$ cat src/rtl/adder_pkg.sv
// Shared types and helpers for the chunked adder.
package adder_pkg;

    typedef enum logic [1:0] {
        IDLE = 2'd0,
        RUN  = 2'd1,
        DONE = 2'd2
    } state_t;

    // Width of the slice index counter; at least one bit even for a single slice.
    function automatic int idx_w(input int n);
        return (n > 1) ? $clog2(n) : 1;
    endfunction

endpackage

$ cat src/rtl/chunk_add.sv
// Combinational W-bit ripple adder slice with carry into its top bit exposed.
module chunk_add #(
    parameter int W = 4
) (
    input  logic [W-1:0] x,
    input  logic [W-1:0] y,
    input  logic         ci,
    output logic [W-1:0] s,
    output logic         co,
    output logic         c_msb
);

    logic [W:0] c;

    // Bit-serial carry ripple across the slice.
    always_comb begin
        c    = '0;
        s    = '0;
        c[0] = ci;
        for (int i = 0; i < W; i++) begin
            s[i]   = x[i] ^ y[i] ^ c[i];
            c[i+1] = (x[i] & y[i]) | (x[i] & c[i]) | (y[i] & c[i]);
        end
        co    = c[W];
        c_msb = c[W-1];
    end

endmodule

$ cat src/rtl/chunked_adder.sv
// Multi-cycle adder/subtractor: one CHUNK-bit slice per clock, carry held between slices.
module chunked_adder
    import adder_pkg::*;
#(
    parameter int WIDTH = 16,
    parameter int CHUNK = 4
) (
    input  logic             clk,
    input  logic             rst_n,
    input  logic             start,
    input  logic [WIDTH-1:0] a,
    input  logic [WIDTH-1:0] b,
    input  logic             cin,
    input  logic             sub,
    output logic             busy,
    output logic             done,
    output logic [WIDTH-1:0] sum,
    output logic             cout,
    output logic             ovf
);

    localparam int NCHUNK = WIDTH / CHUNK;
    localparam int IW     = idx_w(NCHUNK);

    state_t           state, state_nxt;
    logic [IW-1:0]    idx;
    logic             carry;
    logic [WIDTH-1:0] a_q, b_q, part, part_nxt;
    logic [CHUNK-1:0] x, y, s;
    logic             co, c_msb;
    logic             accept, last;

    chunk_add #(.W(CHUNK)) u_slice (
        .x     (x),
        .y     (y),
        .ci    (carry),
        .s     (s),
        .co    (co),
        .c_msb (c_msb)
    );

    // Slice selection, accept/last decode and partial-sum merge.
    always_comb begin
        x        = a_q[int'(idx)*CHUNK +: CHUNK];
        y        = b_q[int'(idx)*CHUNK +: CHUNK];
        last     = (idx == IW'(NCHUNK - 1));
        accept   = start && (state != RUN);
        part_nxt = part;
        part_nxt[int'(idx)*CHUNK +: CHUNK] = s;
    end

    // State register.
    always_ff @(posedge clk) begin
        if (!rst_n) state <= IDLE;
        else        state <= state_nxt;
    end

    // Next-state and status outputs; a start in DONE chains straight into RUN.
    always_comb begin
        state_nxt = state;
        busy      = (state == RUN);
        done      = (state == DONE);
        case (state)
            IDLE:    if (accept) state_nxt = RUN;
            RUN:     if (last)   state_nxt = DONE;
            DONE:    state_nxt = accept ? RUN : IDLE;
            default: state_nxt = IDLE;
        endcase
    end

    // Operand capture, slice accumulation and result update on the final slice.
    always_ff @(posedge clk) begin
        if (!rst_n) begin
            idx   <= '0;
            carry <= 1'b0;
            a_q   <= '0;
            b_q   <= '0;
            part  <= '0;
            sum   <= '0;
            cout  <= 1'b0;
            ovf   <= 1'b0;
        end else if (accept) begin
            // Subtract is a + ~b + 1; cin is not used in that mode.
            a_q   <= a;
            b_q   <= sub ? ~b : b;
            carry <= sub ? 1'b1 : cin;
            idx   <= '0;
        end else if (state == RUN) begin
            part  <= part_nxt;
            carry <= co;
            if (last) begin
                sum  <= part_nxt;
                cout <= co;
                ovf  <= c_msb ^ co;
            end else begin
                idx <= idx + IW'(1);
            end
        end
    end

endmodule

$ cat config.mk
export PLATFORM = asap7
export DESIGN_NAME = chunked_adder
export DESIGN_NICKNAME = d
export VERILOG_FILES = /design/src/rtl/adder_pkg.sv /design/src/rtl/chunk_add.sv /design/src/rtl/chunked_adder.sv
export SDC_FILE = /design/constraint.sdc
export NUM_CORES = 1
export LEC_CHECK = 0
export ABC_AREA = 1
export BUFFER_PORTS_ARGS = -buffer_cell BUFx2_ASAP7_75t_R
export CELL_PAD_IN_SITES_DETAIL_PLACEMENT = 2
export CELL_PAD_IN_SITES_GLOBAL_PLACEMENT = 2
export CORE_MARGIN = 1.5
export CORE_UTILIZATION = 34
export CORNER = BC
export CTS_CLUSTER_SIZE = 28
export DETAILED_ROUTE_END_ITERATION = 8
export PLACE_DENSITY = 0.88
export SYNTH_ARGS = -nofsm -noshare
export SYNTH_HDL_FRONTEND = slang
export SYNTH_HIERARCHICAL = 1
export SYNTH_MINIMUM_KEEP_SIZE = 0
export SYNTH_SLANG_ARGS = --single-unit
$ cat constraint.sdc
# times in ps, capacitances in fF
create_clock -name clk -period 360 [get_ports clk]
set_clock_uncertainty 5 [all_clocks]
set_input_delay 54 -clock clk [delete_from_list [all_inputs] [get_ports clk]]
set_output_delay 54 -clock clk [all_outputs]
set_load 0.5 [all_outputs]
==> qor.txt, run 1 <==
Placement Rows - 47
period utilization - 97.14%
switch share - 30.58%
final setup fails - 0
pin count of the biggest net entering global routing - 37
number of global-route vias before repair - 3748
Crit. End Element - flip-flop
H-Tree Depth - 3
Layout Nets - 561
hold depth - 3
HP Start - a[1]
clk slew on worst S/H paths - 18 ps
Placed Instances - 580
1st-iter DRT viols - 59
Max Cap Viol - 0
final cell count without fillers - 619
leakage power - 42.48 nW
first-pass GRT wire length - 1895 µm
reg-to-reg startpoint - idx[1]
Worst-Skew Late Latency - 47 ps
setup TNS - 0 ps
total number of vias - 3668
worst slew pin tran - 184.9 ps
Tot GR Track Use - 5.981%
DRC viols - 0
Seq cells post-synth - 67
die footprint - 251.9 µm²
Placeable Area - 163.1 µm²
Die Wd - 15.87 µm
most frequent cells in the layout - 74 x NAND2x1, 65 x DFFHQNx1, 56 x BUFx2
Arr. time, crit path - 381 ps
M4 wire len - 58 µm
Hold EP - a_q[1]
WHS - 15.55 ps
CP required - 391 ps
Total Power - 0.7215 mW
Startpoint Class - flip-flop
Routed WL - 1270 µm
Post-Syn Area - 56.32 µm²
CTS Hold Bufs - 0
Slew HR - 42.20%
Fin. Hold Viols - 0
power density cells - 11010 nW/µm²
FF-to-FF End - part[7]
I/O pin cnt - 57
register area share after synthesis - 34.69%
Combinational Power Share - 24.2%
initial core utilization - 34.53%
Via-to-Cell Ratio - 5.926
fmax - 2860 MHz
fraction of layout cells with a size suffix above 1 - 33.14%
Final Cell Area - 65.54 µm²
n_diodes - 0
Unique masters post-synth - 26
CTS buffer count - 9
Area growth syn-to-layout - 16.36%
commonest non-fill, non-tap cell in the layout - NAND2x1
Worst Setup Path Type - flip-flop to flip-flop
wire length on M2 - 478 µm
Gate Count Post-Synth - 447
placed inst area - 61.05 µm²
max-slew violations - 0
first drt pass iteration count - 2
CTS tree - built
status - finished clean
final worst path period need - 349.7 ps
R2R depth - 18
DP HPWL - 883.1 µm
M3 WL post-DR - 687 µm
P_sw - 0.2206 mW
Port Buf Inserts - 56
clock root buffer - BUFx4
CTS Buffer Depth - 2
WL/cell - 2.052 µm
Int Power - 0.5008 mW
ANT nets after route - 0
Mean Syn Cell Area - 0.1260 µm²
worst-path maximum fanout - 8
Hold WC Path Type - primary input to flip-flop
global route overflow - 0
Sink Count - 67
Peak supply drop - 3.025 mV
Final GP Congestion - 0.5353
Die Y-Extent - 15.87 µm
Clk pwr share - 32.9%
Mapped Nets - 488
synth warn - 33
r2r setup slk - 10 ps
Reg power frac - 42.9%
-- routing by layer --
| metal | up-vias | share of wire (%) | GRT usage [%] |
|---|---|---|---|
| M7 | - | 0 | 0 |
| M3 | 97 | 54 | 12.83 |
| M5 | 0 | 3.6 | 2.125 |
| M4 | 40 | 4.6 | 1.893 |
| M2 | 2016 | 38 | 12.09 |
| M6 | 0 | 0 | 0 |
| M1 | 1515 | - | - |
-- per-stage QoR --
step	setup slack, ps	utilization, %
finish	10.30	40.18
global route	-5.516	40.18
CTS	2.889	39.04
detailed placement	-21.28	37.43
global placement	-7.453	37.43
floorplan	10.33	-
-- flip-flops by register name (all words and copies together) (netlist names) --
register and flops:
a_q 16, b_q 16, carry 1, cout 1, idx 2, ovf 1, part 12, state 2
sum 16
-- critical path: stages (launching register included) --
cell,delay [ps]
DFFHQNx2,48
BUFx6f,18
INVx5,7
NAND2x2,12
INVx4,10
AOI22x1,13
NAND2x1,11
FAx1,27
INVx3,9
FAx1,23
INVx3,9
FAx1,23
INVx3,10
FAx1,50
INVx3,15
INVx4,10
NOR2x2,10
OAI21x1,8
AOI21x1,12
-- timing repair --
item                                    4_1_cts  5_1_grt
pin swaps                                     3        8
resized for setup                             4       10
endpoints found under the setup margin        6        6
cloned                                        0        0
setup buffers                                 6       17
-- cell families (layout without fill, tap and decap cells) --
family | Yosys count | after routing | share of synthesized area, %
adders and majority gates | 4 | 4 | 1.450
DFF | 67 | 67 | 34.69
buffers and inverters | 98 | 176 | 11.60
xor gates and xnor gates | 18 | 18 | 5.126
AOI/OAI and AO/OA | 113 | 113 | 23.58
and+or+nand+nor | 147 | 147 | 23.56
-- final cells by class --
type	instances	area, µm²
fill	997	97.55
multi-input combinational	282	30.55
sequential	67	19.57
timing repair buffer	88	6.940
inverter	72	3.747
tap	94	2.741
clock buffer	14	1.852
clock inverter	2	0.1458
-- power groups by stage --
stage / registers [mW] / logic, mW / clock network [mW]
floorplan: 0.317 / 0.141 / 0
global placement: 0.319 / 0.159 / 0
detailed placement: 0.320 / 0.161 / 0
CTS: 0.309 / 0.165 / 0.240
global route: 0.310 / 0.183 / 0.250
finish: 0.309 / 0.175 / 0.237
-- cell usage after synthesis (all sizes together) --
library cell | count | area [µm²]
NAND2 | 82 | 7.465
INV | 72 | 3.645
DFFHQN | 67 | 19.54
AOI21 | 48 | 5.599
NOR2 | 45 | 4.053
OAI21 | 36 | 4.199
BUF | 26 | 2.887
AND2 | 18 | 1.575
XOR2 | 18 | 2.887
AOI22 | 16 | 2.333
AO21 | 12 | 1.050
FA | 4 | 0.8165
AND3 | 1 | 0.08748
OA21 | 1 | 0.1021
OR2 | 1 | 0.08748
-- worst max path at each step --
stage / start / endpoint
2_1_floorplan: idx[0] / sum[3]
3_3_place_gp: idx[0] / sum[3]
3_5_place_dp: idx[0] / sum[3]
4_1_cts: idx[1] / sum[3]
5_1_grt: idx[1] / sum[3]
6_report: idx[1] / part[7]
Power figures use the tool's default switching activity.
==> run 2, diff against run 1 <==
--- a/config.mk
+++ b/config.mk
@@ -5,7 +5,6 @@
 export SDC_FILE = /design/constraint.sdc
 export NUM_CORES = 1
 export LEC_CHECK = 0
-export ABC_AREA = 1
 export BUFFER_PORTS_ARGS = -buffer_cell BUFx2_ASAP7_75t_R
 export CELL_PAD_IN_SITES_DETAIL_PLACEMENT = 2
 export CELL_PAD_IN_SITES_GLOBAL_PLACEMENT = 2
==> run 2 against run 1 <==
Via count is 23% lower. Count of clock-buffer cells in the layout down 2. Register-to-register slack improved by 27 ps. Total power fell by 11%. First-iteration DRC count shrank 20%. Flip-flop and latch count unchanged.
==> qor.txt, run 2 <==
M3 WL post-DR - 425 µm
CTS Buffer Depth - 2
H-Tree Depth - 3
most frequent cells in the layout - 67 x DFFHQNx1, 56 x BUFx2, 48 x INVx1
top post-synthesis cells by area - DFFHQNx1 44%, OA211x2 9.6%, AO22x1 7.0%
Peak supply drop - 3.055 mV
Final GP Congestion - 0.5289
share of the synthesized area in the top cell type - 43.58%
Mean Syn Cell Area - 0.1363 µm²
highest metal used - M5
Async SR Flop Fraction - 0%
Final Cell Area - 51.63 µm²
Slew HR - 44.21%
Startpoint Class - flip-flop
RSZ-0062 raised after global routing - false
critical path, cell by cell - NAND2x1 -> OA211x2 -> AO21x1 -> FAx1 -> INVx3 -> FAx1 -> INVx3 -> FAx1 -> INVx3 -> FAx1 -> INVx3 -> AND2x2 -> OA21x2
post-synthesis adder-cell area fraction - 1.821%
Layout Nets - 416
Via-to-Cell Ratio - 6.052
commonest non-fill, non-tap cell in the layout - DFFHQNx1
clk slew on worst S/H paths - 17 ps
Worst Setup Path Type - flip-flop to flip-flop
ANT nets after route - 0
Max Cap Viol - 0
setup TNS - 0 ps
CP required - 394 ps
main combinational cell family by area after synthesis - compound AO/OA/AOI/OAI gates
Sink Count - 67
worst-path maximum fanout - 12
final worst path period need - 322.7 ps
M4 wire len - 62 µm
Regs by FF count - a_q (16), b_q (16), sum (16)
post-synth top area cell - DFFHQNx1
Fin. Hold Viols - 0
number of global-route vias before repair - 2913
die footprint - 209.8 µm²
Seq cells post-synth - 67
pin count of the biggest net entering global routing - 37
placed inst area - 49.48 µm²
Placement Rows - 42
Total Power - 0.6427 mW
DRC viols - 0
xor/xnor share of the synthesized area - 6.081%
PostCTS Resize Cnt - 0
Routed WL - 893 µm
Placeable Area - 129.8 µm²
I/O pin cnt - 57
Worst-Skew Late Latency - 47 ps
Port Buf Inserts - 56
WL/cell - 1.925 µm
Core Util, Final - 39.77%
Die Y-Extent - 14.48 µm
power density cells - 12450 nW/µm²
worst slew pin tran - 178.5 ps
Compound-Gate Fraction of Synth Area - 24.16%
status - finished clean
first-pass GRT wire length - 1456 µm
initial core utilization - 34.54%
first drt pass iteration count - 3
setup bufs post-CTS - 0
CTS tree - built
max-slew violations - 0
CTS buffer count - 9
slowest stage delay, CP - 67 ps
n_diodes - 0
total number of vias - 2808
period utilization - 89.63%
Unique masters post-synth - 24
Die Wd - 14.48 µm
post-synthesis simple-gate area fraction - 13.07%
1st-iter DRT viols - 47
synth warn - 33
Hold WC Path Type - primary input to flip-flop
CTS Hold Bufs - 0
Crit. End Element - flip-flop
fmax - 3099 MHz
Post-Syn Area - 44.83 µm²
wire length on M2 - 371 µm
DP HPWL - 693.8 µm
Area growth syn-to-layout - 15.15%
slowest CP cell - DFFHQNx1
WHS - 12.86 ps
global route overflow - 0
register area share after synthesis - 43.58%
count leader, synth - DFFHQNx1
Tot GR Track Use - 5.497%
Mapped Nets - 370
clock root buffer - BUFx4
Arr. time, crit path - 357 ps
Synth top cells by count - 67 x DFFHQNx1, 48 x INVx1, 37 x OA211x2
Gate Count Post-Synth - 329
final setup fails - 0
leakage power - 32.96 nW
fraction of layout cells with a size suffix above 1 - 42.11%
ys flop type - DFFHQNx1
run 2: worst paths after layout:
path          start  endpoint  slack [ps]  depth (start not counted)
min           a[15]   a_q[15]          13                          2
max reg2reg  idx[0]   sum[15]          37                         13
max          idx[0]   sum[15]          37                         13
min reg2reg  b_q[4]    b_q[4]          32                          1
run 2: layer usage:
metal  vias to the layer above  global-route usage, %
M1                        1168                      -
M2                        1524                  11.28
M3                          84                  10.78
M4                          32                  2.986
M5                           0                  1.871
M6                           0                      0
M7                           -                      0
run 2: critical path: cells and delay by family, from the launching register on:
| kind | cells | cell delay [ps] |
|---|---|---|
| DFF | 1 | 67 |
| buffers and inverters | 4 | 38 |
| adders and majority gates | 4 | 114 |
| AOI/OAI and AO/OA | 3 | 64 |
| and+or+nand+nor | 2 | 24 |
run 2: logic make-up after synthesis:
kind of cell / after synthesis
buf+inv: 83
simple gates: 65
compound gates: 93
xor+xnor: 17
flops: 67
fa+ha+maj: 4
run 2: per-stage QoR:
step | setup slack, ps | instances
6_report | 37.32 | 464
5_1_grt | 22.90 | 464
4_1_cts | 36.21 | 464
3_5_place_dp | 33.25 | 448
3_3_place_gp | 38.33 | 448
2_1_floorplan | 29.99 | 329
run 2: layout make-up:
type	instances	area, µm²
fillers	774	78.19
flip-flops and latches	67	19.54
clock inverters	4	0.3208
well taps	84	2.449
inverters	58	2.829
repair buffers	60	4.432
clock buffers	12	1.823
multi-input cells	179	20.24
run 2: power by group:
group	switching (mW)	total, mW	leakage [nW]	internal [mW]
Clock	0.109	0.249	1.83	0.140
Sequential	0.00986	0.308	11.0	0.298
Combinational	0.0439	0.0856	20.2	0.0417
Total	0.163	0.643	33.0	0.480
==> run 3, diff against run 2 <==
--- a/config.mk
+++ b/config.mk
@@ -14,6 +14,8 @@
 export CTS_CLUSTER_SIZE = 28
 export DETAILED_ROUTE_END_ITERATION = 8
 export PLACE_DENSITY = 0.88
+export REMOVE_ABC_BUFFERS = 1
+export SLEW_MARGIN = 20
 export SYNTH_ARGS = -nofsm -noshare
 export SYNTH_HDL_FRONTEND = slang
 export SYNTH_HIERARCHICAL = 1
==> run 3 against run 2 <==
Via count up 1.3%. Largest power group unchanged. Sequential power hardly changed. Clock power fell by 21%. Hold slack improved by 1.0 ps. Cell count shrank 0.22%. Count of clock-buffer cells in the layout increased by 2. Critical path depth is 1 lower. Worst setup slack got worse by 4.5 ps. Register-to-register slack lost 4 ps. Non-clock buffer count unchanged. Design area down 1.0%.
==> qor.txt, run 3 (same netlist as run 2, synthesis figures left out) <==
pin count of the biggest net entering global routing - 37
fmax - 3057 MHz
max-slew violations - 0
Max Cap Viol - 0
R2R depth - 12
Worst Setup Path Type - flip-flop to flip-flop
reg-to-reg startpoint - idx[0]
Placeable Area - 129.8 µm²
CTS Hold Bufs - 0
Die Y-Extent - 14.48 µm
Worst-Skew Late Latency - 46 ps
ANT nets after route - 0
die footprint - 209.8 µm²
first drt pass iteration count - 2
RSZ-0062 raised after global routing - false
CP Capture Point - sum[15]
Via-to-Cell Ratio - 6.145
Tot GR Track Use - 5.330%
Final GP Congestion - 0.5096
DP HPWL - 695.9 µm
power density cells - 11580 nW/µm²
wire length on M2 - 363 µm
Peak supply drop - 2.538 mV
Routed WL - 893 µm
worst-path maximum fanout - 19
Fin. Hold Viols - 0
Sink Count - 67
Crit. End Element - flip-flop
most frequent cells in the layout - 67 x DFFHQNx1, 58 x BUFx2, 48 x INVx1
Port Buf Inserts - 56
Layout Nets - 416
worst setup path start - idx[0]
CTS Buffer Depth - 2
fraction of layout cells with a size suffix above 1 - 41.95%
M4 wire len - 68 µm
PostCTS Resize Cnt - 0
clock root buffer - BUFx4
Hold WC Path Type - primary input to flip-flop
status - finished clean
commonest non-fill, non-tap cell in the layout - DFFHQNx1
Area growth syn-to-layout - 13.95%
Die Wd - 14.48 µm
initial core utilization - 34.54%
1st-iter DRT viols - 44
M3 WL post-DR - 433 µm
Startpoint Class - flip-flop
total number of vias - 2845
CTS buffer count - 9
DRC viols - 0
r2r setup slk - 33 ps
clk slew on worst S/H paths - 17 ps
H-Tree Depth - 3
Arr. time, crit path - 360 ps
setup bufs post-CTS - 0
WL/cell - 1.929 µm
worst slew pin tran - 99.30 ps
Slew HR - 68.97%
FF-to-FF End - sum[15]
dpl ws - 31.31 ps
setup TNS - 0 ps
Placement Rows - 42
WHS - 13.86 ps
Regs by FF count - a_q (16), b_q (16), sum (16)
final setup fails - 0
number of global-route vias before repair - 2891
I/O pin cnt - 57
Setup WS post-layout - 32.84 ps
CP required - 393 ps
Total Power - 0.5914 mW
Core Util, Final - 39.35%
final worst path period need - 327.2 ps
n_diodes - 0
first-pass GRT wire length - 1436 µm
leakage power - 32.34 nW
period utilization - 90.88%
CTS tree - built
global route overflow - 0
run 3: worst min path at each step:
| stage | startpoint | endpoint | slack, ps | cells past startpoint |
|---|---|---|---|---|
| 3_3_place_gp | b_q[6] | b_q[6] | 32 | 1 |
| 3_5_place_dp | b_q[11] | b_q[11] | 32 | 1 |
| 2_1_floorplan | b_q[4] | b_q[4] | 31 | 1 |
| 6_report | a[13] | a_q[13] | 14 | 2 |
| 5_1_grt | a[11] | a_q[11] | 11 | 2 |
| 4_1_cts | a[11] | a_q[11] | 13 | 2 |
run 3: final cells by class:
cell class / count / area (µm²)
multi-input cells: 179 / 20.24
inverters: 58 / 2.829
flip-flops and latches: 67 / 19.54
well taps: 84 / 2.449
clock buffers: 14 / 1.531
fillers: 795 / 78.73
clock inverters: 1 / 0.07290
repair buffers: 60 / 4.432
run 3: worst max-delay path, stage by stage, from the launching register on:
cell and delay [ps]:
DFFHQNx1 63, BUFx3 36, NAND2x1 9, OA211x2 27, AO21x1 20, FAx1 25
INVx3 8, FAx1 22, INVx3 10, FAx1 46, INVx3 12, AND2x2 15
OA21x2 15
run 3: per-layer routing:
| metal | track usage, % | vias up | share of wire [%] |
|---|---|---|---|
| M1 | - | 1166 | - |
| M2 | 11.15 | 1546 | 41 |
| M3 | 10.78 | 103 | 48 |
| M4 | 2.423 | 30 | 7.6 |
| M5 | 1.618 | 0 | 3.1 |
| M6 | 0 | 0 | 0 |
| M7 | 0 | - | 0 |
run 3: report_power, final:
part,internal [mW],total (mW),switching [mW]
logic,0.0415,0.0858,0.0443
registers,0.298,0.308,0.00972
clock network,0.0999,0.197,0.0974
total,0.440,0.591,0.151
run 3: metrics by stage:
step,instance area (µm²),instances
floorplan,42.60,304
global placement,49.48,448
detailed placement,49.48,448
CTS,51.09,463
global route,51.09,463
finish,51.09,463
